### src/rtl/instruction_fetch.sv
// RV32I instruction-fetch stage: PC register, text ROM addressing and IF/ID
// pipeline register with stall, redirect/flush and EBREAK halt handling.
module instruction_fetch #(
   parameter int          ADDR_WIDTH = 12,
   parameter logic [31:0] RESET_PC   = 32'h0000_0800,
   parameter logic [31:0] NOP_INSTR  = 32'h0000_0013
) (
   input  logic                  CLK,
   input  logic                  RSTN,
   input  logic                  STALL,
   input  logic                  REDIRECT,
   input  logic [31:0]           REDIRECT_PC,
   output logic [ADDR_WIDTH-1:0] R_ADDR,
   input  logic [31:0]           ROM_DATA,
   output logic [31:0]           PC,
   output logic [31:0]           IF_ID_INSTR,
   output logic [31:0]           IF_ID_PC,
   output logic [31:0]           IF_ID_PC4,
   output logic                  IF_ID_VALID,
   output logic                  HALTED,
   output logic [31:0]           FETCH_COUNT
);

   localparam logic [31:0] EBREAK = 32'h0010_0073;

   typedef enum logic [1:0] {
      S_BOOT,
      S_RUN,
      S_HALT
   } state_t;

   state_t      state;
   logic [31:0] target;
   logic [31:0] pc_plus4;
   logic        unused_low;

   assign R_ADDR     = PC[ADDR_WIDTH+1:2];
   assign target     = {REDIRECT_PC[31:2], 2'b00};
   assign pc_plus4   = PC + 32'd4;
   assign unused_low = ^REDIRECT_PC[1:0];

   always_ff @(posedge CLK or negedge RSTN) begin
      if (!RSTN) begin
         state       <= S_BOOT;
         PC          <= RESET_PC;
         IF_ID_INSTR <= NOP_INSTR;
         IF_ID_PC    <= 32'd0;
         IF_ID_PC4   <= 32'd4;
         IF_ID_VALID <= 1'b0;
         HALTED      <= 1'b0;
         FETCH_COUNT <= 32'd0;
      end else begin
         unique case (state)
            S_BOOT: begin
               state <= S_RUN;
            end
            S_RUN: begin
               if (REDIRECT) begin
                  PC          <= target;
                  IF_ID_INSTR <= NOP_INSTR;
                  IF_ID_VALID <= 1'b0;
               end else if (!STALL) begin
                  IF_ID_INSTR <= ROM_DATA;
                  IF_ID_PC    <= PC;
                  IF_ID_PC4   <= pc_plus4;
                  IF_ID_VALID <= 1'b1;
                  PC          <= pc_plus4;
                  FETCH_COUNT <= FETCH_COUNT + 32'd1;
                  if (ROM_DATA == EBREAK) begin
                     state  <= S_HALT;
                     HALTED <= 1'b1;
                  end
               end
            end
            S_HALT: begin
               // A redirect means the EBREAK sat on a squashed path.
               if (REDIRECT) begin
                  PC          <= target;
                  IF_ID_INSTR <= NOP_INSTR;
                  IF_ID_VALID <= 1'b0;
                  HALTED      <= 1'b0;
                  state       <= S_RUN;
               end else if (!STALL) begin
                  IF_ID_INSTR <= NOP_INSTR;
                  IF_ID_VALID <= 1'b0;
               end
            end
            default: begin
               state <= S_BOOT;
            end
         endcase
      end
   end

endmodule
### config.mk
export PLATFORM = ihp-sg13g2
export DESIGN_NAME = instruction_fetch
export DESIGN_NICKNAME = d
export VERILOG_FILES = /design/src/rtl/instruction_fetch.sv
export SDC_FILE = /design/constraint.sdc
export NUM_CORES = 1
export LEC_CHECK = 0
export BUFFER_PORTS_ARGS = -buffer_cell sg13g2_buf_1
export CAP_MARGIN = 0
export CORE_UTILIZATION = 25
export CTS_CLUSTER_SIZE = 6
export DETAILED_ROUTE_END_ITERATION = 16
export SLEW_MARGIN = 25
export SYNTH_ARGS = -nofsm -noshare
export SYNTH_HDL_FRONTEND = slang
export SYNTH_SLANG_ARGS = --single-unit
export TNS_END_PERCENT = 1
### constraint.sdc
create_clock -name CLK -period 1.4 [get_ports CLK]
set_input_delay 0 -clock CLK [delete_from_list [all_inputs] [get_ports CLK]]
set_output_delay 0 -clock CLK [all_outputs]
set_load 0.005 [all_outputs]
; ---- Word-level counts from Yosys, hierarchy flattened
; Index checks and enable logic that the tools add are counted.
[totals]
ff_bits = 164
wordCells = 52
[classes]
addsub = 2
n_eq_ne = 9
n_mux = 24
bitwise_logic = 2
reduce_logical = 7
[op_table]
columns = operator, n
row1 = 2-to-1 mux 32 bit, 7
row2 = case mux 32 bit (2 select lines), 2
row3 = "adder 32 x 1 -> 32 bit, second input constant", 1
row4 = "adder 32 x 3 -> 32 bit, second input constant", 1
row5 = "== test 32 x 21 -> 1 bit, second input constant", 1
row6 = AND reduction 3 bit, 3
row7 = 2-to-1 mux 1 bit, 8
row8 = 2-to-1 mux 2 bit, 4
row9 = "inequality test 2 bit, second input constant", 4
row10 = "inequality test 3 bit, second input constant", 2
row11 = case mux 2 bit (3 select lines), 1
row12 = AND reduction 5 bit, 1
row13 = case mux 1 bit (2 select lines), 2
row14 = AND reduction 4 bit, 1
row15 = "== test 2 x 1 -> 1 bit, second input constant", 1
row16 = "== test 2 bit, second input constant", 1
row17 = logical NOT 2 bit, 1
row18 = inverter 1 bit, 2
row19 = nonzero test 2 bit, 1

; ---- Logic depth before layout (Yosys ltp)
[logic_depth]
ltp_word = 5
ltp_mapped = 8
ltp_nobuf = 5

; ---- Least setup slack after synthesis
; OpenSTA, ideal clock, no wires.
[synth_path]
path_kind = register to register
start = register PC[4]
end = register PC[24]
setup_ps = 132
arrival_ps = 1151
path_slack_ps = 117
stages_incl_launch_ff = 9
n_path_buf = 3
synth_period_minus_slack_ps = 1283
path_cell_list = dfrbpq_1 > buf_8 > nand4_1 > buf_2 > or4_1 > buf_4 > nor3_1 > a21o_1 > a22oi_1
[synth_between]
elab_chain_cells = 4
[synth_rtl]
columns = item, line_no
row1 = from (decl), 15  ; output logic [31:0] PC,
row2 = from (signal assigned), 59  ; PC <= target;
row3 = from (signal assigned), 67  ; PC <= pc_plus4;
row4 = from (signal assigned), 78  ; PC <= target;
row5 = adder 32 x 3 -> 32 bit, 39  ; assign pc_plus4 = PC + 32'd4;
row6 = 2-to-1 mux 32 bit, 62  ; end else if (!STALL) begin
row7 = 2-to-1 mux 32 bit, 58  ; if (REDIRECT) begin
row8 = case mux 32 bit (2 select lines), 53  ; unique case (state)
; No other way between the ends. The select of a mux whose other input is x is not followed.
; A chain may end at the register's enable or synchronous reset.

; ---- Worst setup path in the final report
[layout_path]
start = register PC[7]
end = register PC[22]
; Same word-level chain as after synthesis.

==> run summary <==
* finished, violations left — outcome
* fanout limit — violations in the final reports
* 0.23 ns — Largest stage delay, worst path
* buf_1 — leading cell type in the layout, fill and taps excluded
* 55.7% — sequential cell area fraction in the yosys report
* 5 — htree depth
* 1.60 ns — arrival time worst endpoint
* register — Worst Setup Start Kind
* 10.8 mW — total internal power
* 1 — max-fanout violation count
* 49 — number of buffers inserted during clock tree synthesis
* 13,900 µm² — netlist area before placement
* 25.2% — effective utilization at floorplan
* 51.7% — sequential group share of total power
* 6.69% — GRT Util Overall
* 36.9% — proportion of power drawn by the clock network
* and3_1 > nand4_1 > buf_2 > nor3_1 > nor3_1 > nor4_1 — cell chain of the critical path
* simple AND/OR/NAND/NOR gates — family with the most delay on the worst path
* buf_8 — Root Buffer
* in -> reg — worst hold-check path type
* 158 — FF+latch count, synth
* 62 — Row Count
* 0 — total overflow reported by the global router
* 17.8 µm² — mean instance size in the synthesized netlist
* 33.9% — utilization after layout
* 29,500 µm — half-perimeter wire length after detailed placement
* 4 — count of TritonRoute iterations in the first routing pass
* 0 — Hold Fails Final Rpt
* 7,258 — vias in the first global route
* 11.4% — combinational cell fraction of total power
* 34.3% — layout overhead on the synthesized area
* 73,300 µm² — Total Die Area
* 3 — deepest clock path buffer count
* 271 µm — horizontal extent of the die
* 0 — Diodes inserted
* dfrbpq_1 — Post-synth top flop
* 10.2 mV — Max IR drop VDD
* yes — RSZ-0062 raised after global routing
* 0.00971 ns — Final Skew
* 82.4% — worst slew slack as a fraction of its limit
* 0 — Max Cap Violations
* register — capturing element type of the critical path
* 730 MHz — maximum clock frequency
* 1 — Warnings, synthesis
* 32.0 µm — detailed-route wire length per cell
* 0 — Residual DRC
* 375 — drt initial violations
* 97.8% — share of the cycle needed by the critical path after routing
* 0 — number of endpoints failing setup at the final stage
* reg -> reg — Setup Crit Path Kind
* 0.572 — final weighted congestion in routability-driven placement
* 17 — largest net degree at the start of global routing
* 0 ns — final setup TNS
* 724 nW/µm² — P per Cell Area
* 10.4% — share of layout cells above drive strength 1
* 6,861 — overall via count from detail_route
* built — TritonCTS clock tree
* 1.63 ns — worst path required time
* nor3_1 — cell with the largest stage delay on the worst path
* 1 — WP buf/inv
* 37,900 µm — final wirelength
* 0.38 ns — clock latency on the worst-skew pair
* buf_1, dfrbpq_1, nand2_1 — most used cells in the layout excluding fill and tap cells
* 781 — cell count after synthesis
* 34 — Unique masters post-synth
* 8 — largest fanout on the critical path
* 2400 nW — Leakage
* nor3_1 — Most common cell on crit path
* 0.03 ns — clock transition at the registers of the reported paths
* 1,255 — post-layout net count
* 19.7% — switching part of the total
* 16,000 µm² — Post-DP Area
* 55,200 µm — first-pass GRT wire length
* 0 — number of max-slew violations in the final report
* 55,100 µm² — core region area
* 242 — number of top-level design ports
* 233 — Port Buffers
* 0.442 ns — Least-Margin Pin Slew
* 0 — post-route ant nets
* 5.78 — via/cell ratio
* 271 µm — Die H
* 0 — antenna violations before repair
* 18,700 µm² — post-route design area
* 0 — Tapcell Cnt
* 158 — clock sinks
* 1.37 ns — post-layout min period
* 2.66 mW — total net switching power
logic make-up (layout without fill, tap and decap cells):
family,Yosys count,in the layout,share of synthesized area [%]
mux,17,17,2.22
flops,158,158,55.7
other cells,1,6,0.0522
buf+inv,133,534,7.57
xor+xnor,58,58,6.06
compound gates,148,148,10.6
simple gates,266,266,17.8
repair_timing:
action | in CTS | in global routing
pin swaps | 0 | 5
endpoints found under the setup margin | 16 | 24
gates resized for setup | 4 | 12
hold buffers | 62 | 0
setup buffers | 0 | 8
endpoints found under the hold margin | 64 | 0
power groups by stage:
stage	Clock (mW)	Combinational [mW]	Sequential (mW)
detailed placement	0	1.44	7.03
global route	5.27	1.72	7.03
floorplan	0	0.693	7.01
global placement	0	1.44	7.01
CTS	5.04	1.56	6.98
finish	4.98	1.55	6.99
registers in the layout (all words and copies together), names as in the netlist:
signal and cells:
FETCH_COUNT 32, HALTED 1, IF_ID_INSTR 32, IF_ID_PC 30, IF_ID_PC4 30, IF_ID_VALID 1
PC 30, state 2
per-layer routing:
| layer | routed length, µm | vias to the layer above | part of all wire [%] | GRT usage [%] |
|---|---|---|---|---|
| Metal2 | 20100 | 3167 | 53 | 16.3 |
| Metal4 | 767 | 0 | 2.0 | 0.194 |
| Metal3 | 17100 | 124 | 45 | 10.8 |
| Metal5 | 0 | - | 0 | 0 |
| Metal1 | - | 3570 | - | - |
Yosys cell counts (2+ instances only):
master    instances  area, µm²
nor2_1           43        312
buf_4             4       58.1
and2_1           15        136
nor3_1           21        191
nand3b_1          2       25.4
o21ai_1          74        671
nor4_1           12        131
a21oi_1          17        154
nor4_2            6        131
a22oi_1          39        423
nand2b_1         18        163
xor2_1           16        232
nor3_2            6       98.0
or4_1             3       43.5
mux2_1           17        308
or2_1             3       27.2
a21o_1           17        216
buf_8             6        142
nor2b_1           5       45.4
nand4_1          16        174
and3_1            6       76.2
nand3_1          23        209
dfrbpq_1        158       7740
inv_1            53        288
xnor2_1          42        610
nand2_1          76        552
buf_2            10       90.7
buf_1            59        428
and4_1            9        131
metrics by stage:
stage | hold slack [ns] | total power [mW] | setup slack [ns] | cells
4_1_cts | 0.0516 | 13.6 | -0.0128 | 1179
3_3_place_gp | 0.161 | 8.45 | -0.0624 | 1065
6_report | 0.0667 | 13.5 | 0.0305 | 1187
2_1_floorplan | 0.0813 | 7.70 | 0.117 | 786
5_1_grt | 0.0793 | 14.0 | -0.0632 | 1187
3_5_place_dp | 0.165 | 8.47 | -0.0939 | 1066
tightest hold or removal path, cell delays in order:
cell and delay (ns):
buf_1 0.11, nor3_2 0.09, buf_8 0.09, a221oi_1 0.09
final cells by class:
type,count,area [µm²]
clock buffers,49,1500
tie cells,6,43.5
multi-input cells,489,5160
fillers,3558,36500
flip-flops and latches,158,7750
repair buffers,430,3920
inverters,53,288
clock inverters,2,10.9
final timing paths:
path / start / to / slack, ns / depth (start not counted)
min: STALL / PC[23] / 0.07 / 4
min reg2reg: IF_ID_PC[11] / IF_ID_PC[11] / 0.28 / 2
max reg2reg: PC[7] / PC[22] / 0.03 / 6
min in group asynchronous: RSTN / PC[22] / 0.27 / 2
max: PC[7] / PC[22] / 0.03 / 6
max in group asynchronous: RSTN / IF_ID_INSTR[17] / 0.74 / 4
Power figures use the tool's default switching activity.
